<file path="config.mk">
export PLATFORM = asap7
export DESIGN_NAME = bus_arbiter_decoder
export DESIGN_NICKNAME = d
export VERILOG_FILES = /design/src/rtl/bus_arbiter_decoder.sv
export SDC_FILE = /design/constraint.sdc
export NUM_CORES = 1
export LEC_CHECK = 0
export BUFFER_PORTS_ARGS = -buffer_cell BUFx4_ASAP7_75t_R
export CAP_MARGIN = 40
export CORE_ASPECT_RATIO = 0.9
export CORE_MARGIN = 1.5
export CORE_UTILIZATION = 45
export CORNER = TC
export CTS_BUF_LIST = BUFx4_ASAP7_75t_R
export CTS_CLUSTER_SIZE = 40
export DETAILED_ROUTE_END_ITERATION = 8
export GPL_TIMING_DRIVEN = 0
export PLACE_DENSITY = 0.74
export SYNTH_ARGS = -nofsm -noshare
export SYNTH_HDL_FRONTEND = slang
export SYNTH_SLANG_ARGS = --single-unit
</file>
<file path="constraint.sdc">
# times in ps, capacitances in fF
create_clock -name clk -period 470 [get_ports clk]
set_input_delay 47 -clock clk [delete_from_list [all_inputs] [get_ports clk]]
set_output_delay 47 -clock clk [all_outputs]
set_load 1 [all_outputs]
</file>
<file path="src/rtl/bus_arbiter_decoder.sv">
// rtl/bus_arbiter_decoder.sv - N-master / M-slave round-robin bus arbiter and slave decoder
//
// Purpose:
//   Arbitrates NUM_MASTERS requesters onto one shared slave bus. A winner is
//   picked round-robin. Its select, address and write data are latched. The
//   transfer is routed to one of NUM_SLAVES slaves through one-hot write/read
//   strobes, which stay up until the selected slave returns ready. The winner
//   then gets a one-cycle done pulse. It gets an error pulse instead when the
//   select is out of range or the ready timeout expires. All outputs are
//   registered.
//
// Ports:
//   clk, rst    - clock (rising edge), synchronous active-high reset
//   mst_req     - per-master request level, held until done/err
//   mst_wr      - per-master direction, 1 = write
//   mst_sel     - packed per-master slave index (SEL_WIDTH each)
//   mst_addr    - packed per-master address (ADDR_WIDTH each)
//   mst_wdata   - packed per-master write data (DATA_WIDTH each)
//   mst_gnt     - one-hot grant, held for the whole transaction
//   mst_done    - one-cycle completion pulse to the granted master
//   mst_err     - one-cycle error pulse to the granted master
//   mst_rdata   - last captured read data, valid with mst_done on reads
//   slv_addr    - latched address of the current transfer
//   slv_wdata   - latched write data of the current transfer
//   slv_wen     - one-hot slave write strobe
//   slv_ren     - one-hot slave read strobe
//   slv_ready   - per-slave completion
//   slv_rdata   - packed per-slave read data
module bus_arbiter_decoder #(
    parameter int NUM_MASTERS = 2,
    parameter int NUM_SLAVES  = 3,
    parameter int SEL_WIDTH   = 2,
    parameter int ADDR_WIDTH  = 7,
    parameter int DATA_WIDTH  = 8,
    parameter int TIMEOUT     = 15
) (
    input  logic                              clk,
    input  logic                              rst,
    input  logic [NUM_MASTERS-1:0]            mst_req,
    input  logic [NUM_MASTERS-1:0]            mst_wr,
    input  logic [NUM_MASTERS*SEL_WIDTH-1:0]  mst_sel,
    input  logic [NUM_MASTERS*ADDR_WIDTH-1:0] mst_addr,
    input  logic [NUM_MASTERS*DATA_WIDTH-1:0] mst_wdata,
    output logic [NUM_MASTERS-1:0]            mst_gnt,
    output logic [NUM_MASTERS-1:0]            mst_done,
    output logic [NUM_MASTERS-1:0]            mst_err,
    output logic [DATA_WIDTH-1:0]             mst_rdata,
    output logic [ADDR_WIDTH-1:0]             slv_addr,
    output logic [DATA_WIDTH-1:0]             slv_wdata,
    output logic [NUM_SLAVES-1:0]             slv_wen,
    output logic [NUM_SLAVES-1:0]             slv_ren,
    input  logic [NUM_SLAVES-1:0]             slv_ready,
    input  logic [NUM_SLAVES*DATA_WIDTH-1:0]  slv_rdata
);

    localparam int IDX_W = (NUM_MASTERS > 1) ? $clog2(NUM_MASTERS) : 1;
    localparam int CNT_W = (TIMEOUT > 0) ? $clog2(TIMEOUT + 1) : 1;
    localparam logic [CNT_W-1:0] CNT_LIMIT = CNT_W'(TIMEOUT);
    localparam logic [IDX_W-1:0] LAST_RST  = IDX_W'(NUM_MASTERS - 1);

    typedef enum logic [1:0] {
        ST_IDLE = 2'd0,
        ST_XFER = 2'd1,
        ST_DONE = 2'd2,
        ST_ERR  = 2'd3
    } state_t;

    state_t                  state_q, state_d;
    logic [IDX_W-1:0]        last_q, last_d;
    logic [IDX_W-1:0]        idx_q, idx_d;
    logic                    wr_q, wr_d;
    logic [SEL_WIDTH-1:0]    sel_q, sel_d;
    logic [CNT_W-1:0]        cnt_q, cnt_d;
    logic [NUM_MASTERS-1:0]  gnt_q, gnt_d;
    logic [NUM_MASTERS-1:0]  done_q, done_d;
    logic [NUM_MASTERS-1:0]  err_q, err_d;
    logic [DATA_WIDTH-1:0]   rdata_q, rdata_d;
    logic [ADDR_WIDTH-1:0]   addr_q, addr_d;
    logic [DATA_WIDTH-1:0]   wdata_q, wdata_d;
    logic [NUM_SLAVES-1:0]   wen_q, wen_d;
    logic [NUM_SLAVES-1:0]   ren_q, ren_d;

    logic                    rr_found;
    logic [IDX_W-1:0]        rr_pick;
    logic                    pick_wr;
    logic [SEL_WIDTH-1:0]    pick_sel;
    logic [ADDR_WIDTH-1:0]   pick_addr;
    logic [DATA_WIDTH-1:0]   pick_wdata;
    logic [NUM_SLAVES-1:0]   pick_slv_oh;
    logic                    sel_ready;
    logic [DATA_WIDTH-1:0]   sel_rdata;
    logic [CNT_W-1:0]        cnt_inc;

    function automatic logic [NUM_MASTERS-1:0] mst_onehot(input logic [IDX_W-1:0] i);
        logic [NUM_MASTERS-1:0] v;
        v = '0;
        for (int m = 0; m < NUM_MASTERS; m++) begin
            if (i == IDX_W'(m)) v[m] = 1'b1;
        end
        return v;
    endfunction

    // All-zero result means the select addresses no existing slave.
    function automatic logic [NUM_SLAVES-1:0] slv_onehot(input logic [SEL_WIDTH-1:0] s);
        logic [NUM_SLAVES-1:0] v;
        v = '0;
        for (int k = 0; k < NUM_SLAVES; k++) begin
            if (s == SEL_WIDTH'(k)) v[k] = 1'b1;
        end
        return v;
    endfunction

    // Round-robin search from last+1 upward, wrapping: first pass covers the
    // masters above last, the second pass wraps to 0..last.
    always_comb begin
        rr_found = 1'b0;
        rr_pick  = '0;
        for (int m = 0; m < NUM_MASTERS; m++) begin
            if (!rr_found && mst_req[m] && (IDX_W'(m) > last_q)) begin
                rr_found = 1'b1;
                rr_pick  = IDX_W'(m);
            end
        end
        for (int m = 0; m < NUM_MASTERS; m++) begin
            if (!rr_found && mst_req[m] && (IDX_W'(m) <= last_q)) begin
                rr_found = 1'b1;
                rr_pick  = IDX_W'(m);
            end
        end
    end

    // Fields of the winning master.
    always_comb begin
        pick_wr    = 1'b0;
        pick_sel   = '0;
        pick_addr  = '0;
        pick_wdata = '0;
        for (int m = 0; m < NUM_MASTERS; m++) begin
            if (rr_pick == IDX_W'(m)) begin
                pick_wr    = mst_wr[m];
                pick_sel   = mst_sel[m*SEL_WIDTH +: SEL_WIDTH];
                pick_addr  = mst_addr[m*ADDR_WIDTH +: ADDR_WIDTH];
                pick_wdata = mst_wdata[m*DATA_WIDTH +: DATA_WIDTH];
            end
        end
        pick_slv_oh = slv_onehot(pick_sel);
    end

    // Ready and read data of the latched slave only; other slaves are ignored.
    always_comb begin
        sel_ready = 1'b0;
        sel_rdata = '0;
        for (int k = 0; k < NUM_SLAVES; k++) begin
            if (sel_q == SEL_WIDTH'(k)) begin
                sel_ready = slv_ready[k];
                sel_rdata = slv_rdata[k*DATA_WIDTH +: DATA_WIDTH];
            end
        end
    end

    // Next state and registered outputs. Output registers are loaded with the
    // value they must show in the state being entered.
    always_comb begin
        state_d = state_q;
        last_d  = last_q;
        idx_d   = idx_q;
        wr_d    = wr_q;
        sel_d   = sel_q;
        cnt_d   = cnt_q;
        gnt_d   = gnt_q;
        done_d  = '0;
        err_d   = '0;
        rdata_d = rdata_q;
        addr_d  = addr_q;
        wdata_d = wdata_q;
        wen_d   = '0;
        ren_d   = '0;
        cnt_inc = cnt_q + CNT_W'(1);

        case (state_q)
            ST_IDLE: begin
                if (rr_found) begin
                    idx_d   = rr_pick;
                    wr_d    = pick_wr;
                    sel_d   = pick_sel;
                    addr_d  = pick_addr;
                    wdata_d = pick_wdata;
                    gnt_d   = mst_onehot(rr_pick);
                    cnt_d   = '0;
                    if (pick_slv_oh == '0) begin
                        state_d = ST_ERR;
                        err_d   = mst_onehot(rr_pick);
                    end else begin
                        state_d = ST_XFER;
                        wen_d   = pick_wr ? pick_slv_oh : '0;
                        ren_d   = pick_wr ? '0 : pick_slv_oh;
                    end
                end
            end
            ST_XFER: begin
                if (sel_ready) begin
                    if (!wr_q) rdata_d = sel_rdata;
                    state_d = ST_DONE;
                    done_d  = mst_onehot(idx_q);
                end else if ((TIMEOUT > 0) && (cnt_inc == CNT_LIMIT)) begin
                    cnt_d   = cnt_inc;
                    state_d = ST_ERR;
                    err_d   = mst_onehot(idx_q);
                end else begin
                    cnt_d = cnt_inc;
                    wen_d = wen_q;
                    ren_d = ren_q;
                end
            end
            ST_DONE, ST_ERR: begin
                // The master just served drops to lowest priority.
                state_d = ST_IDLE;
                last_d  = idx_q;
                gnt_d   = '0;
            end
            default: begin
                state_d = ST_IDLE;
                gnt_d   = '0;
            end
        endcase
    end

    always_ff @(posedge clk) begin
        if (rst) begin
            state_q <= ST_IDLE;
            last_q  <= LAST_RST;
            idx_q   <= '0;
            wr_q    <= 1'b0;
            sel_q   <= '0;
            cnt_q   <= '0;
            gnt_q   <= '0;
            done_q  <= '0;
            err_q   <= '0;
            rdata_q <= '0;
            addr_q  <= '0;
            wdata_q <= '0;
            wen_q   <= '0;
            ren_q   <= '0;
        end else begin
            state_q <= state_d;
            last_q  <= last_d;
            idx_q   <= idx_d;
            wr_q    <= wr_d;
            sel_q   <= sel_d;
            cnt_q   <= cnt_d;
            gnt_q   <= gnt_d;
            done_q  <= done_d;
            err_q   <= err_d;
            rdata_q <= rdata_d;
            addr_q  <= addr_d;
            wdata_q <= wdata_d;
            wen_q   <= wen_d;
            ren_q   <= ren_d;
        end
    end

    assign mst_gnt   = gnt_q;
    assign mst_done  = done_q;
    assign mst_err   = err_q;
    assign mst_rdata = rdata_q;
    assign slv_addr  = addr_q;
    assign slv_wdata = wdata_q;
    assign slv_wen   = wen_q;
    assign slv_ren   = ren_q;

endmodule
</file>
==> impl_metrics.json, run 1 <==
{
  "status": "finished, final reports clean",
  "gp_congestion": 0.553,
  "ir_worst_vdd_mv": 1.93,
  "synthMostInstantiatedCell": "INVx1",
  "first_pass_iters": 2,
  "hold_start": "rst",
  "setup_violations": 0,
  "core_area_sq_um": 75.7,
  "synthFlopType": "DFFHQNx1",
  "ys_warn_count": 1,
  "crit_type": "flip-flop to flip-flop",
  "cp_max_fo": 10,
  "synth_top_cells_by_count": "48 x INVx1, 46 x DFFHQNx1, 38 x AND2x2",
  "whs_path_depth": 2,
  "leakage_nw": 45.2,
  "grt_max_degree": 14,
  "reg2reg_slack_ps": 201,
  "synth_seq_cells": 46,
  "required_ps": 515,
  "cts_tree": "done",
  "row_count": 30,
  "place_ws_ps": 202,
  "fmax_mhz": 3720,
  "grt_overflow": 0,
  "grt_pass1_wl_microns": 1330,
  "clkSlewWorstSetupHoldPaths_ps": 24,
  "finClkSkew_ps": 3.54,
  "start_util_pct": 47.1,
  "hold_path.class": "input pin to flip-flop",
  "die-area_sq_um": 142,
  "fin_crit_ps": 269,
  "io_pins": 102,
  "fin_ws_ps": 201,
  "crit_path_cell_trace": "AND2x2 -> NAND2x1 -> BUFx2 -> AO222x2 -> AND2x2",
  "clockBufferDepth": 2,
  "synthArstFlopShare_pct": 0,
  "ys_seq_area_share_pct": 37.6,
  "crit_buf_inv": 1,
  "wl_microns": 822,
  "cts_resized": 0,
  "finalCritPeriodShare_pct": 57.2,
  "area_growth_pct": 35.3,
  "via_per_inst": 6.43,
  "fin_tns_setup_ps": 0,
  "postSynthCellCount": 274,
  "slew_headroom_pct": 77.3,
  "n_antenna_cell": 0,
  "r2r_start": "state_q[1]",
  "wire_per_inst_microns": 1.86,
  "fin_util_pct": 63.8,
  "cpPeakStageDelay_ps": 79,
  "die_x_microns": 12.4,
  "synth.distinct_cells": 29,
  "worstReg2RegEnd": "slv_wdata[0]",
  "grt_pass1_vias": 2680,
  "synth_area_leaders": "DFFHQNx1 38%, AND2x2 9.3%, AO222x2 7.4%",
  "crit_path_end_kind": "flip-flop",
  "synth_top_area_cell": "DFFHQNx1",
  "critical_path.startpoint_type": "flip-flop",
  "cp_top_family": "simple AND/OR/NAND/NOR gates",
  "syn_nets": 341,
  "cts_setup_buffers": 0,
  "layout-drive-gt1-share_pct": 54.3,
  "cts.sinks": 46,
  "clockRootBuffer": "BUFx4",
  "syn-cell-area_sq_um": 35.7,
  "ant_nets": 0,
  "r2r.worst_path.cells": 5,
  "crit_top_cell": "AND2x2",
  "tightest_slew_ps": 72.5,
  "slew_violations": 0,
  "slowest_stage": "DFFHQNx1",
  "cts_made_buffers": 5,
  "drc": 0,
  "rsz0062_at_grt": "no",
  "place_hpwl_microns": 666,
  "port_buffers": 100,
  "hold_violations": 0,
  "hold_path_end": "mst_rdata[0]",
  "drt_iter0_drc": 75,
  "fin_hold_ws_ps": 10.3,
  "max_cap_violations": 0,
  "synth_top_area_share_pct": 37.6,
  "htreeDepth": 2,
  "worst-endpoint-arrival_ps": 314,
  "p_per_area_nw_per_um2": 6670,
  "grt_usage_pct": 7.03,
  "clock_latency_ps": 57,
  "syn_avg_cell_area_sq_um": 0.130,
  "finish.net_count": 448,
  "chipHeight_microns": 11.4,
  "via_count": 2835,
  "holdBufCountCts": 0
}
## flip-flops by register name, summed over array words and instances, names as in the netlist
signal / flops
mst_rdata: 8
slv_wdata: 8
slv_addr: 7
cnt_q: 4
slv_ren: 3
slv_wen: 3
mst_done: 2
mst_err: 2
mst_gnt: 2
sel_q: 2
state_q: 2
idx_q: 1
last_q: 1
wr_q: 1
## layout make-up
type,instances,area [sq um]
Fill cell,425,27.4
Multi-Input combinational cell,163,18.6
Sequential cell,46,13.4
Timing Repair Buffer,100,10.2
Inverter,51,2.27
Tap cell,60,1.75
Buffer,14,1.34
Clock buffer,5,0.510
Clock inverter,2,0.131
## worst register-to-register path, stage delays in order (launching register included)
cell,delay (ps)
DFFHQNx1,79
AND2x2,40
NAND2x1,35
BUFx2,49
AO222x2,36
AND2x2,20
## cell usage in the layout (no fill, tap or decap), types with 3 or more instances in the layout
cell type	Yosys	layout
BUFx4	0	105
INVx1	48	48
DFFHQNx1	46	46
AND2x2	38	38
AND3x1	19	19
AO222x2	15	15
AO21x1	12	12
AOI211x1	11	11
OA21x2	9	9
AOI22x1	9	9
BUFx2	8	8
OA211x2	8	8
OR3x1	6	6
NOR2x1	5	5
OR2x2	4	4
NAND2x1	4	4
INVx2	3	4
BUFx6f	4	4
AOI21x1	4	4
OAI22x1	4	4
AO211x2	3	3
## how the worst max path moves through the flow
stage                     from  cells after the start            to  slack, ps
finish              state_q[1]                      5  slv_wdata[0]        201
global route        state_q[1]                      5  slv_wdata[0]        193
CTS                 state_q[1]                      5  slv_wdata[0]        204
detailed placement  state_q[1]                      5  slv_wdata[0]        202
global placement    state_q[1]                      5    slv_wen[1]        206
floorplan           state_q[1]                      6   slv_addr[5]        228
## through the flow
step	total power, mW	area (sq um)	instances
2_1_floorplan	0.231	35.7	274
3_3_place_gp	0.270	47.6	434
3_5_place_dp	0.270	47.6	434
4_1_cts	0.323	48.3	441
5_1_grt	0.332	48.3	441
6_report	0.322	48.3	441
## power by group
part           switching (mW)  internal [mW]  total (mW)
logic                  0.0535         0.0701       0.124
clock network          0.0360         0.0208      0.0568
registers             0.00757          0.134       0.141
total                  0.0970          0.225       0.322
## per-layer routing
metal | up-vias | routed length (microns) | GRT usage, %
M6 | 0 | 0 | 0
M7 | - | 0 | 0
M4 | 54 | 79 | 2.75
M3 | 186 | 317 | 11.8
M5 | 0 | 51 | 2.86
M1 | 1167 | - | -
M2 | 1428 | 373 | 17.4
## kinds of logic (layout without fill, tap and decap cells)
family                 after synthesis  count (layout)  share of synthesized area, %
AND/OR/NAND/NOR                     81              81                          20.4
AO/OA/AOI/OAI                       82              82                          31.8
buffers and inverters               65             172                          10.1
flip-flops                          46              46                          37.6
No activity file was read; power rests on OpenSTA's default activity.
==> inputs of run 2 (changes only) <==
--- a/config.mk
+++ b/config.mk
@@ -5,6 +5,7 @@
 export SDC_FILE = /design/constraint.sdc
 export NUM_CORES = 1
 export LEC_CHECK = 0
+export ABC_AREA = 1
 export BUFFER_PORTS_ARGS = -buffer_cell BUFx4_ASAP7_75t_R
 export CAP_MARGIN = 40
 export CORE_ASPECT_RATIO = 0.9
@@ -15,7 +16,7 @@
 export CTS_CLUSTER_SIZE = 40
 export DETAILED_ROUTE_END_ITERATION = 8
 export GPL_TIMING_DRIVEN = 0
-export PLACE_DENSITY = 0.74
+export PLACE_DENSITY = 0.75
 export SYNTH_ARGS = -nofsm -noshare
 export SYNTH_HDL_FRONTEND = slang
 export SYNTH_SLANG_ARGS = --single-unit
==> constraint.sdc (replaced) <==
# times in ps, capacitances in fF
create_clock -name clk -period 240 [get_ports clk]
set_input_delay 24 -clock clk [delete_from_list [all_inputs] [get_ports clk]]
set_output_delay 24 -clock clk [all_outputs]
set_load 1 [all_outputs]
==> impl_metrics.json, run 2 <==
{
  "use_m2_pct": 15.7,
  "ys_warn_count": 1,
  "critical_path.startpoint_type": "flip-flop",
  "final_cells": 542,
  "place_hpwl_microns": 733,
  "n_antenna_cell": 0,
  "grt_use_m4_pct": 2.55,
  "htreeDepth": 2,
  "finish.net_count": 542,
  "finalCritPeriodShare_pct": 97.7,
  "slowest_stage": "DFFHQNx1",
  "grt_overflow": 0,
  "crit_path_end_kind": "flip-flop",
  "status": "finished, final reports clean",
  "cpPeakStageDelay_ps": 61,
  "cp_top_family": "simple AND/OR/NAND/NOR gates",
  "row_count": 33,
  "die-area_sq_um": 157,
  "clockRootBuffer": "BUFx4",
  "synthFlopType": "DFFHQNx1",
  "core_area_sq_um": 89.0,
  "io_pins": 102,
  "rsz0062_at_grt": "yes",
  "finClkSkew_ps": 5.20,
  "dp_cells": 492,
  "gp_congestion": 0.504,
  "grt_pass1_vias": 3181,
  "cts.sinks": 46,
  "finish.instance_area_sq_um": 57.1,
  "synth_seq_cells": 46,
  "max_cap_violations": 0,
  "grt_usage_pct": 7.19,
  "wl_m2_microns": 350,
  "top_usage_layer": "M2",
  "m3_length_microns": 432,
  "crit_buf_inv": 2,
  "synth_area_leaders": "DFFHQNx1 33%, AOI21x1 9.1%, NAND2x1 7.9%",
  "crit_type": "flip-flop to flip-flop",
  "fin_util_pct": 64.2,
  "leakage_nw": 54.3,
  "synth.distinct_cells": 30,
  "start_util_pct": 46.0,
  "area_growth_pct": 39.7,
  "die_x_microns": 13.1,
  "slew_violations": 0,
  "fin_crit_ps": 234,
  "hold_violations": 0,
  "port_buffers": 100,
  "chipHeight_microns": 12.0,
  "wire_per_inst_microns": 1.72,
  "wl_m4_microns": 84,
  "cp_max_fo": 5,
  "grt.m3_usage_pct": 13.8,
  "syn_nets": 393,
  "layout-drive-gt1-share_pct": 41.8,
  "p_per_area_nw_per_um2": 13000,
  "first_pass_iters": 2,
  "worstReg2RegEnd": "cnt_q[1]",
  "syn_avg_cell_area_sq_um": 0.125,
  "synth_top_area_cell": "DFFHQNx1",
  "final_cell_mix": "108 x BUFx4, 51 x INVx1, 46 x DFFHQNx1, 37 x NAND2x1, 37 x BUFx2",
  "synthMostInstantiatedCell": "INVx1",
  "ir_worst_vdd_mv": 4.96,
  "synthArstFlopShare_pct": 0,
  "dpl_cell_area_sq_um": 53.0,
  "r2r_start": "sel_q[0]",
  "layout_commonest_cell": "BUFx4",
  "crit_path_cell_trace": "BUFx12 -> INVx8 -> NAND3x2 -> NAND2x2 -> NOR2x1 -> AOI21x1 -> NAND2x1 -> AOI21x1",
  "clockBufferDepth": 2,
  "synth_top_area_share_pct": 32.8,
  "r2r.worst_path.cells": 8,
  "via_count": 3199,
  "ys_seq_area_share_pct": 32.8,
  "ant_nets": 0,
  "required_ps": 283,
  "cts_made_buffers": 5,
  "fmax_mhz": 4270,
  "wl_microns": 931,
  "grt_pass1_wl_microns": 1470,
  "synth_top_cells_by_count": "51 x INVx1, 46 x DFFHQNx1, 37 x NAND2x1",
  "grt_max_degree": 14,
  "clock_latency_ps": 59,
  "hold_path.class": "input pin to flip-flop",
  "via_per_inst": 5.90,
  "fin_hold_ws_ps": 3.70,
  "hold_path_end": "mst_rdata[2]",
  "hold_start": "rst",
  "worst-endpoint-arrival_ps": 278,
  "clkSlewWorstSetupHoldPaths_ps": 29,
  "tightest_slew_ps": 70.6,
  "drc": 0,
  "crit_top_cell": "AOI21x1",
  "slew_headroom_pct": 77.9,
  "reg2reg_slack_ps": 6,
  "postSynthCellCount": 326,
  "whs_path_depth": 3,
  "setup_violations": 0,
  "cts_tree": "done",
  "drt_iter0_drc": 25,
  "syn-cell-area_sq_um": 40.9
}
-- run 2: cell count changes after synthesis, moves of 5 or more --
cell / delta
NAND3x1: +6
BUFx12f: +5
AND3x1: +10
OAI21x1: +6
AOI22x1: +6
OA211x2: -8
AO222x2: -15
AOI211x1: -10
AOI21x1: +28
NAND2x1: +33
NOR2x1: +28
AND2x2: -37
-- run 2: worst min-delay path: cells and delay by family --
kind	cells	cell delay, ps
compound gates	1	20
buf+inv	1	25
simple gates	1	9
-- run 2: cell families (layout without fill, tap and decap cells) --
kind of cell / count (synthesis) / count (layout) / share of synthesized area (%)
AOI/OAI and AO/OA: 75 / 75 / 21.6
buffers and inverters: 73 / 223 / 12.5
DFF: 46 / 46 / 32.8
and+or+nand+nor: 132 / 132 / 33.1
-- run 2: area by class of cell --
| type | count | area [sq um] |
|---|---|---|
| Fill cell | 522 | 31.9 |
| Multi-Input combinational cell | 207 | 22.4 |
| Timing Repair Buffer | 142 | 13.6 |
| Sequential cell | 46 | 13.4 |
| Inverter | 57 | 2.83 |
| Buffer | 16 | 2.23 |
| Tap cell | 66 | 1.92 |
| Clock buffer | 7 | 0.714 |
| Clock inverter | 1 | 0.0729 |
-- run 2: worst max path at each step --
stage                     slack (ps)       start  cells past startpoint           end
after global routing              -1  state_q[1]                      8  slv_wdata[1]
after detailed placement          -5    sel_q[1]                      8  mst_rdata[6]
after CTS                        0.5    sel_q[1]                      8  mst_rdata[6]
final                              6    sel_q[0]                      8      cnt_q[1]
after floorplan                   10    sel_q[0]                      8  mst_rdata[5]
after global placement            -3    sel_q[1]                      8  mst_rdata[5]
-- run 2: through the flow --
stage	total power [mW]	TNS, ps	worst slack [ps]
after detailed placement	0.599	-9.42	-4.99
after global routing	0.766	-4.70	-1.20
after floorplan	0.515	0	10.0
final	0.741	0	5.64
after CTS	0.729	0	0.477
after global placement	0.596	-5.14	-2.69
-- run 2: power breakdown --
part | total (mW) | internal, mW | switching (mW)
Combinational | 0.335 | 0.163 | 0.171
Sequential | 0.278 | 0.266 | 0.0118
Clock | 0.128 | 0.0543 | 0.0741
-- run 2: repair_timing --
item	in CTS	in global routing
gates resized for setup	0	2
hold buffers	30	0
setup endpoints to repair	2	20
pin swaps	1	7
gates cloned	0	1
hold endpoints to repair	15	0
setup buffers	0	11
-- run 2: layer usage --
layer | vias to the layer above | part of all wire, %
M2 | 1606 | 38
M4 | 66 | 9.0
M3 | 186 | 46
M1 | 1341 | -
M6 | 0 | 0
M7 | - | 0
M5 | 0 | 6.9
==> inputs of run 3 (changes only) <==
--- a/config.mk
+++ b/config.mk
@@ -8,7 +8,6 @@
 export ABC_AREA = 1
 export BUFFER_PORTS_ARGS = -buffer_cell BUFx4_ASAP7_75t_R
 export CAP_MARGIN = 40
-export CORE_ASPECT_RATIO = 0.9
 export CORE_MARGIN = 1.5
 export CORE_UTILIZATION = 45
 export CORNER = TC
==> impl_metrics.json, run 3 (synthesis gave the netlist of run 2 again) <==
{
  "htreeDepth": 2,
  "first_pass_iters": 4,
  "clock_latency_ps": 56,
  "layout-drive-gt1-share_pct": 41.8,
  "clockRootBuffer": "BUFx4",
  "wl_microns": 914,
  "leakage_nw": 54.3,
  "max_cap_violations": 0,
  "hold_start": "rst",
  "wl_m4_microns": 94,
  "wl_m2_microns": 332,
  "cp_max_fo": 10,
  "crit_path_cell_trace": "BUFx6f -> NAND2x2 -> NOR2x2 -> INVx4 -> BUFx12f -> AOI22x1 -> AOI21x1 -> BUFx2",
  "layout_commonest_cell": "BUFx4",
  "grt_pass1_vias": 3224,
  "grt_overflow": 0,
  "ir_worst_vdd_mv": 3.89,
  "crit_path_end_kind": "flip-flop",
  "r2r_start": "state_q[1]",
  "cts_tree": "done",
  "wire_per_inst_microns": 1.68,
  "critical_path.startpoint_type": "flip-flop",
  "slew_violations": 0,
  "worst-endpoint-arrival_ps": 281,
  "fin_util_pct": 65.5,
  "n_antenna_cell": 0,
  "die_x_microns": 12.5,
  "via_per_inst": 5.93,
  "fmax_mhz": 4260,
  "slowest_stage": "DFFHQNx1",
  "m3_length_microns": 411,
  "port_buffers": 100,
  "crit_type": "flip-flop to flip-flop",
  "finClkSkew_ps": 2.88,
  "start_util_pct": 46.9,
  "via_count": 3228,
  "area_growth_pct": 39.6,
  "grt_pass1_wl_microns": 1440,
  "chipHeight_microns": 12.5,
  "io_pins": 102,
  "startpoint": "state_q[1]",
  "cpPeakStageDelay_ps": 55,
  "tightest_slew_ps": 67.7,
  "hold_violations": 0,
  "drc": 0,
  "clockBufferDepth": 2,
  "finalCritPeriodShare_pct": 97.7,
  "p_per_area_nw_per_um2": 12800,
  "die-area_sq_um": 157,
  "fin_crit_ps": 235,
  "highest_layer": "M5",
  "status": "finished, final reports clean",
  "finish.net_count": 543,
  "power_mw": 0.734,
  "row_count": 34,
  "slew_headroom_pct": 78.8,
  "clkSlewWorstSetupHoldPaths_ps": 24,
  "ant_nets": 0,
  "grt_max_degree": 13,
  "cts_made_buffers": 5,
  "final_cell_mix": "107 x BUFx4, 51 x INVx1, 46 x DFFHQNx1, 37 x NAND2x1, 37 x BUFx2",
  "drt_iter0_drc": 33,
  "core_area_sq_um": 87.2,
  "hold_path.class": "input pin to flip-flop",
  "grt_usage_pct": 7.17,
  "setup_violations": 0,
  "cts.sinks": 46,
  "cp_top_family": "buffers and inverters",
  "required_ps": 286,
  "crit_buf_inv": 4,
  "gp_congestion": 0.542,
  "place_hpwl_microns": 726
}
-- run 3: cell types whose count changed in the layout (fill, tap and decap cells not counted), sizes merged --
cell | before | now
INV | 58 | 57
BUF | 165 | 166
-- run 3: worst paths after layout --
check	end	slack, ps	cells past startpoint
worst max register to register	slv_wdata[4]	5	8
worst min-delay path	mst_rdata[3]	6	3
worst max-delay path	slv_wdata[4]	5	8
worst min register to register	wr_q	59	1
-- run 3: repair_timing --
item	4_1_cts	5_1_grt
setup buffers	1	12
setup endpoints to repair	2	21
gates resized for setup	0	3
hold buffers	30	0
pin swaps	1	3
hold endpoints to repair	15	0
-- run 3: final cells by class --
class                      count  area [sq um]
fill                         447          30.1
multi-input combinational    207          22.4
timing repair buffer         143          13.6
sequential                    46          13.4
inverter                      57          2.83
buffer                        16          2.23
tap                           68          1.98
clock buffer                   7         0.714
-- run 3: worst reg2reg max path, stage delays in order, from the launching register on --
cell and delay, ps:
DFFHQNx1 55, BUFx6f 26, NAND2x2 21, NOR2x2 25, INVx4 21, BUFx12f 26, AOI22x1 17, AOI21x1 14
BUFx2 21
-- run 3: through the flow --
step / instances / hold WS, ps / worst slack (ps) / setup TNS (ps) / instance area (sq um)
global route: 544 / 4.74 / -0.270 / -0.270 / 57.1
floorplan: 326 / 30.3 / 10.0 / 0 / 40.9
finish: 544 / 6.08 / 5.47 / 0 / 57.1
detailed placement: 494 / 56.5 / -4.24 / -8.38 / 53.1
global placement: 494 / 56.1 / -3.34 / -6.49 / 53.1
CTS: 532 / 5.09 / 5.21 / 0 / 56.1
-- run 3: routing by layer --
layer	GRT usage, %	vias to the layer above
M7	0	-
M6	0	0
M5	3.33	0
M4	3.01	73
M3	13.9	184
M2	14.9	1629
M1	-	1342
-- run 3: power breakdown --
group / switching, mW / internal (mW)
registers: 0.0113 / 0.266
logic: 0.172 / 0.163
clock network: 0.0687 / 0.0527
